<file path="config.mk">
export PLATFORM = ihp-sg13g2
export DESIGN_NAME = ring_wb_arbiter
export DESIGN_NICKNAME = d
export VERILOG_FILES = /design/src/rtl/ooo_ring_pkg.sv /design/src/rtl/rr_pick.sv /design/src/rtl/ring_wb_arbiter.sv
export SDC_FILE = /design/constraint.sdc
export NUM_CORES = 1
export LEC_CHECK = 0
export ABC_CLOCK_PERIOD_IN_PS = 2000
export BUFFER_PORTS_ARGS = -buffer_cell sg13g2_buf_2
export CORE_ASPECT_RATIO = 0.9
export CORE_MARGIN = 20
export CORE_UTILIZATION = 40
export CTS_CLUSTER_DIAMETER = 120
export CTS_CLUSTER_SIZE = 4
export DETAILED_ROUTE_END_ITERATION = 8
export PLACE_DENSITY = 0.71
export SLEW_MARGIN = 30
export SYNTH_ARGS = -nofsm -noshare
export SYNTH_HDL_FRONTEND = slang
export SYNTH_HIERARCHICAL = 1
export SYNTH_SLANG_ARGS = --single-unit
</file>
<file path="constraint.sdc">
create_clock -name clk -period 2 [get_ports clk]
set_input_delay 0.1 -clock clk [delete_from_list [all_inputs] [get_ports clk]]
set_output_delay 0.1 -clock clk [all_outputs]
set_load 0.005 [all_outputs]
</file>
<file path="src/rtl/ooo_ring_pkg.sv">
// Shared constants for the out-of-order result ring: functional-unit indices,
// default unit count and index-width helper.
package ooo_ring_pkg;

    localparam int NUM_FU     = 5;
    localparam int FU_LOGICAL = 0;
    localparam int FU_ARITH   = 1;
    localparam int FU_BRANCH  = 2;
    localparam int FU_LD_ST   = 3;
    localparam int FU_MUL_DIV = 4;

    // Width of the out_src / pending_cnt fields.
    localparam int SRC_W = 3;

    function automatic int idx_width(input int n);
        return (n > 1) ? $clog2(n) : 1;
    endfunction

endpackage

</file>
<file path="src/rtl/rr_pick.sv">
// Rotating-priority picker: grants the first set request found when searching
// upward from ptr, modulo N. Output is one-hot or zero.
module rr_pick #(
    parameter int N  = 5,
    parameter int PW = 3
) (
    input  logic [N-1:0]  req,
    input  logic [PW-1:0] ptr,
    output logic [N-1:0]  gnt
);

    always_comb begin
        logic        w_found;
        logic [PW:0] w_idx;
        gnt     = '0;
        w_found = 1'b0;
        w_idx   = '0;
        for (int k = 0; k < N; k++) begin
            w_idx = {1'b0, ptr} + (PW+1)'(k);
            if (w_idx >= (PW+1)'(N)) begin
                w_idx = w_idx - (PW+1)'(N);
            end
            if (!w_found && req[w_idx[PW-1:0]]) begin
                gnt[w_idx[PW-1:0]] = 1'b1;
                w_found            = 1'b1;
            end
        end
    end

endmodule

</file>
<file path="src/rtl/ring_wb_arbiter.sv">
// Writeback arbiter: one holding buffer per functional unit, round-robin
// injection of buffered results into the ring head slot.
module ring_wb_arbiter #(
    parameter int XLEN          = 32,
    parameter int PHYS_REG_SIZE = 256,
    parameter int ROB_ENTRY     = 256,
    parameter int NUM_FU        = ooo_ring_pkg::NUM_FU,
    localparam int PRW          = $clog2(PHYS_REG_SIZE),
    localparam int RBW          = $clog2(ROB_ENTRY)
) (
    input  logic                   clk,
    input  logic                   rst,
    input  logic [NUM_FU-1:0]      fu_valid,
    output logic [NUM_FU-1:0]      fu_ready,
    input  logic [NUM_FU*PRW-1:0]  fu_reg,
    input  logic [NUM_FU*XLEN-1:0] fu_val,
    input  logic [NUM_FU*RBW-1:0]  fu_rob,
    input  logic                   ring_slot_busy,
    input  logic                   flush,
    output logic                   out_valid,
    output logic [PRW-1:0]         out_reg,
    output logic [XLEN-1:0]        out_val,
    output logic [RBW-1:0]         out_rob_entry,
    output logic [2:0]             out_src,
    output logic [2:0]             pending_cnt
);
    import ooo_ring_pkg::*;

    localparam int PTW = idx_width(NUM_FU);

    logic [NUM_FU-1:0] r_buf_valid;
    logic [PRW-1:0]    r_buf_reg [NUM_FU];
    logic [XLEN-1:0]   r_buf_val [NUM_FU];
    logic [RBW-1:0]    r_buf_rob [NUM_FU];

    logic              r_out_valid;
    logic [PRW-1:0]    r_out_reg;
    logic [XLEN-1:0]   r_out_val;
    logic [RBW-1:0]    r_out_rob;
    logic [SRC_W-1:0]  r_out_src;
    logic [SRC_W-1:0]  r_pending_cnt;
    logic [PTW-1:0]    r_rr_ptr;

    logic [NUM_FU-1:0] w_req;
    logic [NUM_FU-1:0] w_gnt;
    logic [NUM_FU-1:0] w_ready;
    logic [NUM_FU-1:0] w_accept;
    logic [NUM_FU-1:0] w_buf_valid_next;
    logic              w_any_gnt;
    logic [PRW-1:0]    w_sel_reg;
    logic [XLEN-1:0]   w_sel_val;
    logic [RBW-1:0]    w_sel_rob;
    logic [SRC_W-1:0]  w_sel_src;
    logic [SRC_W-1:0]  w_pend_next;
    logic [PTW-1:0]    w_rr_next;

    // Nothing may be injected while the head slot is taken or during a flush.
    assign w_req = r_buf_valid & {NUM_FU{~ring_slot_busy & ~flush}};

    rr_pick #(
        .N  (NUM_FU),
        .PW (PTW)
    ) u_pick (
        .req (w_req),
        .ptr (r_rr_ptr),
        .gnt (w_gnt)
    );

    generate
        for (genvar gi = 0; gi < NUM_FU; gi++) begin : g_fu
            // A buffer being drained this cycle can take a new result at once.
            assign w_ready[gi]          = ~rst & ~flush & (~r_buf_valid[gi] | w_gnt[gi]);
            assign w_accept[gi]         = fu_valid[gi] & w_ready[gi];
            assign w_buf_valid_next[gi] = ~flush & (w_accept[gi] | (r_buf_valid[gi] & ~w_gnt[gi]));
        end
    endgenerate

    assign fu_ready = w_ready;

    always_comb begin
        w_sel_reg   = '0;
        w_sel_val   = '0;
        w_sel_rob   = '0;
        w_sel_src   = '0;
        w_pend_next = '0;
        for (int i = 0; i < NUM_FU; i++) begin
            if (w_gnt[i]) begin
                w_sel_reg = r_buf_reg[i];
                w_sel_val = r_buf_val[i];
                w_sel_rob = r_buf_rob[i];
                w_sel_src = SRC_W'(i);
            end
            w_pend_next = w_pend_next + SRC_W'(w_buf_valid_next[i]);
        end
        w_any_gnt = |w_gnt;
        w_rr_next = (w_sel_src == SRC_W'(NUM_FU - 1)) ? '0 : PTW'(w_sel_src) + PTW'(1);
    end

    always_ff @(posedge clk) begin
        if (rst) begin
            r_buf_valid <= '0;
        end else begin
            r_buf_valid <= w_buf_valid_next;
        end
        for (int i = 0; i < NUM_FU; i++) begin
            if (w_accept[i]) begin
                r_buf_reg[i] <= fu_reg[i*PRW +: PRW];
                r_buf_val[i] <= fu_val[i*XLEN +: XLEN];
                r_buf_rob[i] <= fu_rob[i*RBW +: RBW];
            end
        end
    end

    always_ff @(posedge clk) begin
        if (rst) begin
            r_out_valid   <= 1'b0;
            r_out_reg     <= '0;
            r_out_val     <= '0;
            r_out_rob     <= '0;
            r_out_src     <= '0;
            r_pending_cnt <= '0;
            r_rr_ptr      <= '0;
        end else begin
            r_out_valid   <= w_any_gnt;
            r_pending_cnt <= w_pend_next;
            if (w_any_gnt) begin
                r_out_reg <= w_sel_reg;
                r_out_val <= w_sel_val;
                r_out_rob <= w_sel_rob;
                r_out_src <= w_sel_src;
                r_rr_ptr  <= w_rr_next;
            end
        end
    end

    assign out_valid     = r_out_valid;
    assign out_reg       = r_out_reg;
    assign out_val       = r_out_val;
    assign out_rob_entry = r_out_rob;
    assign out_src       = r_out_src;
    assign pending_cnt   = r_pending_cnt;

endmodule

</file>
* After elaboration in Yosys (flattened, before gate mapping)
Memories as Yosys holds them, arrays and structs flattened.
Cells that the tools add are included.
** Operators by class
- $add $sub $neg :: 14
- $lt $le $gt $ge :: 15
- Equal/unequal tests :: 1
- Multiplexer cells :: 64
- Bitwise operators :: 50
- Reduce and logical (&&, ||, !) cells :: 14
** Operators with widths (count)
- $mux W32 :: 5
- $mux W8 :: 10
- $mux W3 :: 9
- $mux W1 :: 25
- $mux W5 :: 5
- $and A1 B1 Y1 :: 22
- $lt A3 B4 Y1 const B :: 5
- $or A5 B5 Y5 :: 4
- $ge A4 B3 Y1 const B :: 4
- $bmux W1 S3 :: 5
- $demux W1 S3 :: 5
- $ge A3 B1 Y1 const B :: 5
- $sub A3 B3 Y3 const B :: 5
- $not A1 Y1 :: 13
- $or A1 B1 Y1 :: 10
- $logic_and A1 B1 Y1 :: 9
- $add A3 B2 Y4 const B :: 2
- $add A3 B1 Y3 :: 2
- $and A5 B5 Y5 :: 1
- $reduce_or A5 Y1 :: 1
- $add A3 B1 Y4 const B :: 1
- $add A3 B3 Y4 const B :: 1
- $logic_not A1 Y1 :: 4
- $add A2 B1 Y3 :: 1
- other kinds (4) :: 4
** Word-level totals
- Register bits after elaboration :: 63
- RAM bits :: 240
- Bits of input ports :: 249
- Output and inout port bits :: 60
- Logic and storage cells :: 169
- Memories :: 3
** Memories
- r_buf_val :: depth 5, width 32, rd ports 5, clocked after memory_dff 0, write ports 5, line ring_wb_arbiter.sv:33 : logic [XLEN-1:0] r_buf_val [NUM_FU];
- r_buf_reg :: depth 5, width 8, rd ports 5, clocked after memory_dff 0, write ports 5, line ring_wb_arbiter.sv:32 : logic [PRW-1:0] r_buf_reg [NUM_FU];
- r_buf_rob :: depth 5, width 8, rd ports 5, clocked after memory_dff 0, write ports 5, line ring_wb_arbiter.sv:34 : logic [RBW-1:0] r_buf_rob [NUM_FU];

* Depth between registers and ports, before layout
Gate-level depths: netlist of run 1.
- Word-level depth :: 27
- Gate-level depth with buffers :: 20

* Cells and area by module
Netlist of run 1, hierarchy kept.
** Modules (own cells, without submodules)
- ring_wb_arbiter :: times used 1, cells each 1036, area an instance 23966.4 um^2, sequential area each 14843.6 um^2
- rr_pick :: times used 1, cells each 107, area an instance 1338.9 um^2, sequential area each 0.0 um^2

* Worst setup path after synthesis of run 1
OpenSTA, ideal clock, no wires.
- Path kind :: register to register
- Start :: reg r_rr_ptr[0]
- End :: reg r_out_reg[3] (netlist: out_reg[3])
- Setup time :: 122 ps
- Arrival time :: 2035 ps
- Required time :: 1878 ps
- Setup slack :: -158 ps
- Stages on the path, launching flop included :: 15
- Buffers on the path :: 3
- Period minus slack after synthesis :: 2158 ps
- Cell sequence :: dfrbpq_1 > buf_16 > mux2_1 > mux4_1 > nand2b_1 > a21o_1 > or3_1 > a22oi_1 > nor2b_2 > buf_2 > buf_2 > a221oi_1 > o21ai_1 > a22oi_1 > nor2_1
** RTL lines
- start, declared :: line ring_wb_arbiter.sv:42 : logic [PTW-1:0] r_rr_ptr;
- start signal, assigned :: line ring_wb_arbiter.sv:131 : r_rr_ptr <= w_rr_next;
- branches (longest 16 deep; another with $add A3 B1 Y4)
- $mux W5 (*) :: line rr_pick.sv:23 : if (!w_found && req[w_idx[PW-1:0]]) begin
- via w_gnt[1] :: line ring_wb_arbiter.sv:45 : logic [NUM_FU-1:0] w_gnt;
- $mux W8 (4 in series) :: line ring_wb_arbiter.sv:87 : if (w_gnt[i]) begin
- end signal, assigned :: line ring_wb_arbiter.sv:127 : r_out_reg <= w_sel_reg;
- end, declared :: line ring_wb_arbiter.sv:37 : logic [PRW-1:0] r_out_reg;
Mark *: on every way through the listed nets, which the timed path passes. The select of a mux whose other input is x is not followed.
A chain may end at the register's enable or synchronous reset.

* Worst setup path in the final report of run 1
- Start :: reg r_rr_ptr[0]
- End :: reg r_out_val[24] (netlist: out_val[24])
** RTL lines
- branches (longest 16 deep; another with $add A3 B1 Y4)
- $mux W5 (*) :: line rr_pick.sv:23
- via w_gnt[3] :: line ring_wb_arbiter.sv:45
- $mux W32 (2 in series) :: line ring_wb_arbiter.sv:87
- end signal, assigned :: line ring_wb_arbiter.sv:128 : r_out_val <= w_sel_val;
- end, declared :: line ring_wb_arbiter.sv:38 : logic [XLEN-1:0] r_out_val;
Marked as above.

==> metrics.csv, run 1 <==
metric,value,unit
dp_hpwl,52200,microns
mostFrequentLayoutCell,buf_2,
grt_antenna_before_repair,0,
firstDrtPassIters,4,
clk_pin_slew,0.02,ns
ys_types,34,
dieWidth,305,microns
register_area,14800,sq um
fmax,0.414,GHz
dieArea,85000,sq um
ys_ff_latch,303,
synth_area,25300,sq um
wl_per_cell,34.7,microns
violations,"fanout limit, setup timing",
maxCapViolations,0,
crit_required,2.26,ns
utilization,71.1,%
rows,62,
worstHoldPathCells,4,
seq_area_frac_synth,58.7,%
finalWirelength,80800,microns
layout_common_cells,"buf_2, tiehi, dfrbpq_1",
synth_compound_area_share,9.13,%
insertion_delay,0.39,ns
hold_viol,0,
numCtsBuffers,93,
outcome,finished with violations,
critPathArrivalTime,2.68,ns
report.final.slew_viol_count,0,
setup_viol,303,
grt_pass1_wl,112000,microns
placed_cells,1904,
gp_congestion,0.586,
synthDominantCellAreaShare,58.7,%
min_period_over_period,121,%
grt_pass1_vias,13500,
p_per_area,542,nW/um^2
worstSetupPathType,reg -> reg,
synthXorXnorAreaFrac,0.229,%
nets,2569,
num_antenna_cells,0,
finalClockSkew,0.00939,ns
grt.total_usage,11.7,%
cts_tree,built,
ir_drop,8370,uV
yosys.area_share.simple,8.79,%
cp_max_fo,8,
synthCells,1143,
startpoint_type,register,
io_buffers,308,
drv_fanout,1,
vias_per_cell,5.76,
synth_area_leaders,"dfrbpq_1, mux2_1, nor2_1",
largest_reg_flops,160,
drive_above_1_share,28.8,%
synthMuxAreaShare,19.0,%
place_ws,-0.509,ns
syn_avg_cell_area,22.1,sq um
grt-ovfl-total,0,
max_slew_margin,90.2,%
synth_comb_area_leader,multiplexers,
min_path_type,in -> reg,
multi_input_area,9690,sq um
tap_cells,0,
clockBufferDepth,3,
placed_area,32200,sq um
drcViolationCount,0,
nFillCells,2375,
yosysWarningCount,7,
area_growth,74.4,%
setup_ws,-0.417,ns
grt_setup_unrepaired,yes,
num_vias,13400,
ant_nets,0,
dr.first_iter.drc_count,828,
stdcell_count,2327,
core_area,62100,sq um
start_util,40.8,%
grt_max_degree,17,
ios,309,
p_leak,1.67,uW
htreeDepth,4,
min_period,2.42,ns
endpoint_kind,register,
ctsRootBufferMaster,buf_8,
die_h,279,microns
r2r_cells,19,
yosysTopAreaCell,dfrbpq_1,
cts.sinks,303,
final_area,44100,sq um
worst_slew_pin_slew,0.246,ns
## stage by stage
step | hold WS, ns | power, uW | setup TNS (ns)
after floorplan | 0.200 | 11700 | -0.176
after global placement | 0.288 | 13000 | -78.73
after detailed placement | 0.293 | 13100 | -91.79
after CTS | 0.000961 | 23200 | -37.10
after global routing | 0.0547 | 24500 | -119.05
final | 0.0742 | 23900 | -83.21
## worst max-delay path: stages (launching register included)
cell	delay [ns]
dfrbpq_2	0.22
buf_8	0.10
buf_1	0.09
buf_1	0.08
buf_1	0.10
nor3_1	0.11
nor2_1	0.05
a22oi_1	0.17
nor4_2	0.09
or4_1	0.21
mux2_2	0.18
buf_8	0.09
nor3_2	0.08
and2_2	0.16
buf_16	0.10
buf_8	0.08
nand2_1	0.05
o21ai_1	0.09
a22oi_1	0.13
nor2_1	0.09
## where the power goes
| part | switching [uW] | internal (uW) |
|---|---|---|
| Combinational | 1520 | 2420 |
| Sequential | 541 | 9790 |
| Clock | 2640 | 7000 |
## logic make-up after synthesis
logic type	after synthesis
XOR/XNOR	4
other	1
multiplexers	259
buffers and inverters	95
AND/OR/NAND/NOR	271
flip-flops	303
AO/OA/AOI/OAI	210
## synthesized netlist by cell type (all sizes together)
| master | number |
|---|---|
| a21o | 4 |
| and2 | 10 |
| nand2b | 56 |
| or4 | 1 |
| dfrbpq | 303 |
| tiehi | 1 |
| buf | 86 |
| xor2 | 2 |
| a22oi | 52 |
| nor2b | 17 |
| nor4 | 5 |
| and3 | 3 |
| mux2 | 253 |
| xnor2 | 2 |
| nor2 | 116 |
| inv | 9 |
| or2 | 9 |
| a21oi | 43 |
| nand3 | 3 |
| nor3 | 5 |
| o21ai | 59 |
| mux4 | 6 |
| nand2 | 45 |
| a221oi | 52 |
| or3 | 1 |
## worst paths after layout
kind | startpoint | endpoint | slack, ns
max reg2reg | r_rr_ptr[0]$_SDFFE_PP0P_ | out_val[24]$_SDFFE_PP0P_ | -0.42
max | r_rr_ptr[0]$_SDFFE_PP0P_ | out_val[24]$_SDFFE_PP0P_ | -0.42
min reg2reg | out_src[1]$_SDFFE_PP0P_ | out_src[1]$_SDFFE_PP0P_ | 0.31
min | fu_valid[2] | r_buf_reg[0][18]$_DFFE_PP_ | 0.07
## metal layers
metal	vias up	part of all wire (%)	GRT usage, %	wire [microns]
Metal4	6	5.4	0.446	4360
Metal5	-	0.056	0	45
Metal1	6441	-	-	-
Metal2	6334	54	30.6	43800
Metal3	622	40	17.3	32700
## cell type report
type,instances,area share (%)
Sequential cell,303,33.6
Clock buffer,101,9.98
Clock inverter,1,0.0123
Tie cell,303,4.98
Timing Repair Buffer,866,29.3
Multi-Input combinational cell,744,22.0
Inverter,9,0.148
## repair_timing
item | CTS | global route
endpoints found under the hold margin | 244 | 1
endpoints found under the setup margin | 303 | 307
pin swaps | 95 | 87
resized for setup | 107 | 175
hold buffers | 244 | 1
setup buffers | 38 | 48
Power figures use the tool's default switching activity.
==> run 2, diff against run 1 <==
Settings changed: GPL_TIMING_DRIVEN from default to 0.
==> metrics.csv, run 2 (same netlist as run 1, synthesis figures left out) <==
metric,value,unit,change
hold_viol,0,,unchanged
p_switching,4730,uW,+0.56%
placed_area,31000,sq um,-3.9%
io_buffers,306,,-0.65%
grt-ovfl-total,0,,unchanged
power.internal,19400,uW,+0.84%
p_leak,1.66,uW,-0.99%
firstDrtPassIters,8,,+4
clk_pin_slew,0.02,ns,about the same
seqPwrFrac,42.6,%,-0.6 points
insertion_delay,0.41,ns,+0.02 ns
reg2reg_slack,-0.47,ns,-0.06 ns
finalPower,24100,uW,+0.79%
ios,309,,unchanged
maxCapViolations,0,,unchanged
p_comb_share,17.4,%,+0.9 points
report.final.slew_viol_count,0,,unchanged
fin_setup_tns,-106.29,ns,-23.07 ns
rows,62,,unchanged
dp_hpwl,56400,microns,+8.0%
dr.first_iter.drc_count,871,,+5.2%
wl_per_cell,36.8,microns,+6.1%
worstSetupPathType,reg -> reg,,
finalClockSkew,0.0142,ns,+0.00477 ns
min_period,2.47,ns,+0.0571 ns
p_per_area,539,nW/um^2,-0.57%
grt_antenna_before_repair,0,,unchanged
cts_tree,built,,
startpoint_type,register,,
min_path_type,in -> reg,,
clock_power_share,40.0,%,-0.3 points
nets,2550,,-0.74%
grt_pass1_wl,119000,microns,+6.7%
vias_per_cell,5.75,,-0.22%
die_h,279,microns,unchanged
drv_fanout,1,,unchanged
crit-reg2reg-capture,out_reg[7]$_SDFFE_PP0P_,,
switching_share,19.6,%,-0.044 points
ir_drop,13400,uV,+60%
endpoint_kind,register,,
setup_ws,-0.474,ns,-0.0571 ns
numCtsBuffers,93,,unchanged
dieArea,85000,sq um,unchanged
grt_max_degree,17,,unchanged
finalWirelength,85000,microns,+5.2%
drive_above_1_share,29.6,%,+0.84 points
cp_max_fo,8,,unchanged
worstHoldPathCells,4,,unchanged
holdWs,0.105,ns,+0.0311 ns
ctsRootBufferMaster,buf_8,,
final_area,44700,sq um,+1.4%
clockBufferDepth,3,,unchanged
num_antenna_cells,0,,unchanged
largest_reg_flops,160,,unchanged
min_period_over_period,124,%,+2.9 points
area_growth,76.8,%,
rr_startpoint,r_rr_ptr[0]$_SDFFE_PP0P_,,
violations,"fanout limit, setup timing",,
crit_required,2.27,ns,about the same
critPathArrivalTime,2.74,ns,+0.06 ns
drcViolationCount,0,,unchanged
cts.sinks,303,,unchanged
num_vias,13300,,-1.0%
r2r_cells,18,,-1
max_slew_margin,83.4,%,-6.8 points
outcome,finished with violations,,
layout_common_cells,"buf_2, tiehi, dfrbpq_1",,
dieWidth,305,microns,unchanged
mostFrequentLayoutCell,buf_2,,
core_area,62100,sq um,unchanged
grt_setup_unrepaired,yes,,
grt.total_usage,12.8,%,+1.1 points
fmax,0.404,GHz,-2.3%
htreeDepth,4,,unchanged
setup_viol,303,,unchanged
grt_pass1_vias,13900,,+2.6%
hold_path_end,r_buf_valid[2]$_SDFF_PP0_,,
min_from,fu_valid[2],,
gp_congestion,0.583,,-0.53%
ant_nets,0,,unchanged
worst_slew_pin_slew,0.416,ns,+0.170 ns
start_util,40.8,%,unchanged
tap_cells,0,,unchanged
run 2: cell count changes in the layout (fill, tap and decap cells not counted), moves of 3 or more:
cell and delta:
buf_1 -38, buf_16 +16, buf_2 -15, a21oi_1 +12, a21oi_2 -12, buf_4 +10
buf_8 +7, nand2_1 -5, nand2_2 +5, nor2_1 -3, nor2_2 +3
run 2: how the worst max path moves through the flow:
| stage | startpoint | endpoint | cells after the start |
|---|---|---|---|
| 2_1_floorplan | flush | out_reg[3]$_SDFFE_PP0P_ | 17 |
| 3_3_place_gp | ring_slot_busy | out_val[15]$_SDFFE_PP0P_ | 15 |
| 3_5_place_dp | r_rr_ptr[0]$_SDFFE_PP0P_ | out_reg[3]$_SDFFE_PP0P_ | 19 |
| 4_1_cts | r_rr_ptr[0]$_SDFFE_PP0P_ | out_reg[3]$_SDFFE_PP0P_ | 18 |
| 5_1_grt | r_rr_ptr[0]$_SDFFE_PP0P_ | out_reg[3]$_SDFFE_PP0P_ | 18 |
| 6_report | r_rr_ptr[0]$_SDFFE_PP0P_ | out_reg[7]$_SDFFE_PP0P_ | 18 |
run 2: area by class of cell:
type / instances / area (sq um)
clock buffers: 101 / 4410
multi-input cells: 744 / 9650
inverters: 9 / 67.1
fillers: 2330 / 17300
repair buffers: 767 / 11400
clock inverters: 1 / 5.44
tie cells: 303 / 2200
flip-flops and latches: 303 / 14800
plain buffers: 80 / 2150
run 2: timing repair:
action / in CTS / in global routing
resized for setup: 421 / 94
setup buffers: 118 / 40
pin swaps: 69 / 65
setup endpoints to repair: 308 / 305
hold buffers: 246 / 0
endpoints found under the hold margin: 252 / 0
run 2: per-layer routing:
metal / routed length (microns) / vias to the layer above / global-route usage (%)
Metal3: 36700 / 544 / 19.9
Metal1: - / 6390 / -
Metal5: 34 / - / 0
Metal4: 4250 / 4 / 0.700
Metal2: 44100 / 6326 / 31.8
run 2: metrics by stage:
stage	setup WS [ns]	utilization, %	std cells
2_1_floorplan	-0.0185	-	1445
3_3_place_gp	-0.750	49.0	1751
3_5_place_dp	-1.56	49.9	1827
4_1_cts	-0.387	70.8	2284
5_1_grt	-0.579	72.1	2308
6_report	-0.474	72.1	2308
run 2: worst max-delay path, cell delays in order (launching register included):
cell	delay, ns
dfrbpq_2	0.22
buf_16	0.09
buf_16	0.07
mux2_1	0.16
mux4_1	0.25
nand2b_1	0.10
a21o_1	0.15
or3_1	0.15
a22oi_1	0.11
buf_2	0.13
nor2b_2	0.16
buf_8	0.11
buf_16	0.07
buf_16	0.07
buf_16	0.07
a221oi_1	0.08
o21ai_1	0.17
a22oi_1	0.10
nor2_1	0.08
run 2: power by group through the flow:
stage          clock network [uW]  registers, uW  logic (uW)
4_1_cts                      9590          10200        3890
5_1_grt                      9910          10300        4470
3_5_place_dp                    0          10300        2650
3_3_place_gp                    0          10200        2490
2_1_floorplan                   0          10100        1630
6_report                     9630          10300        4200
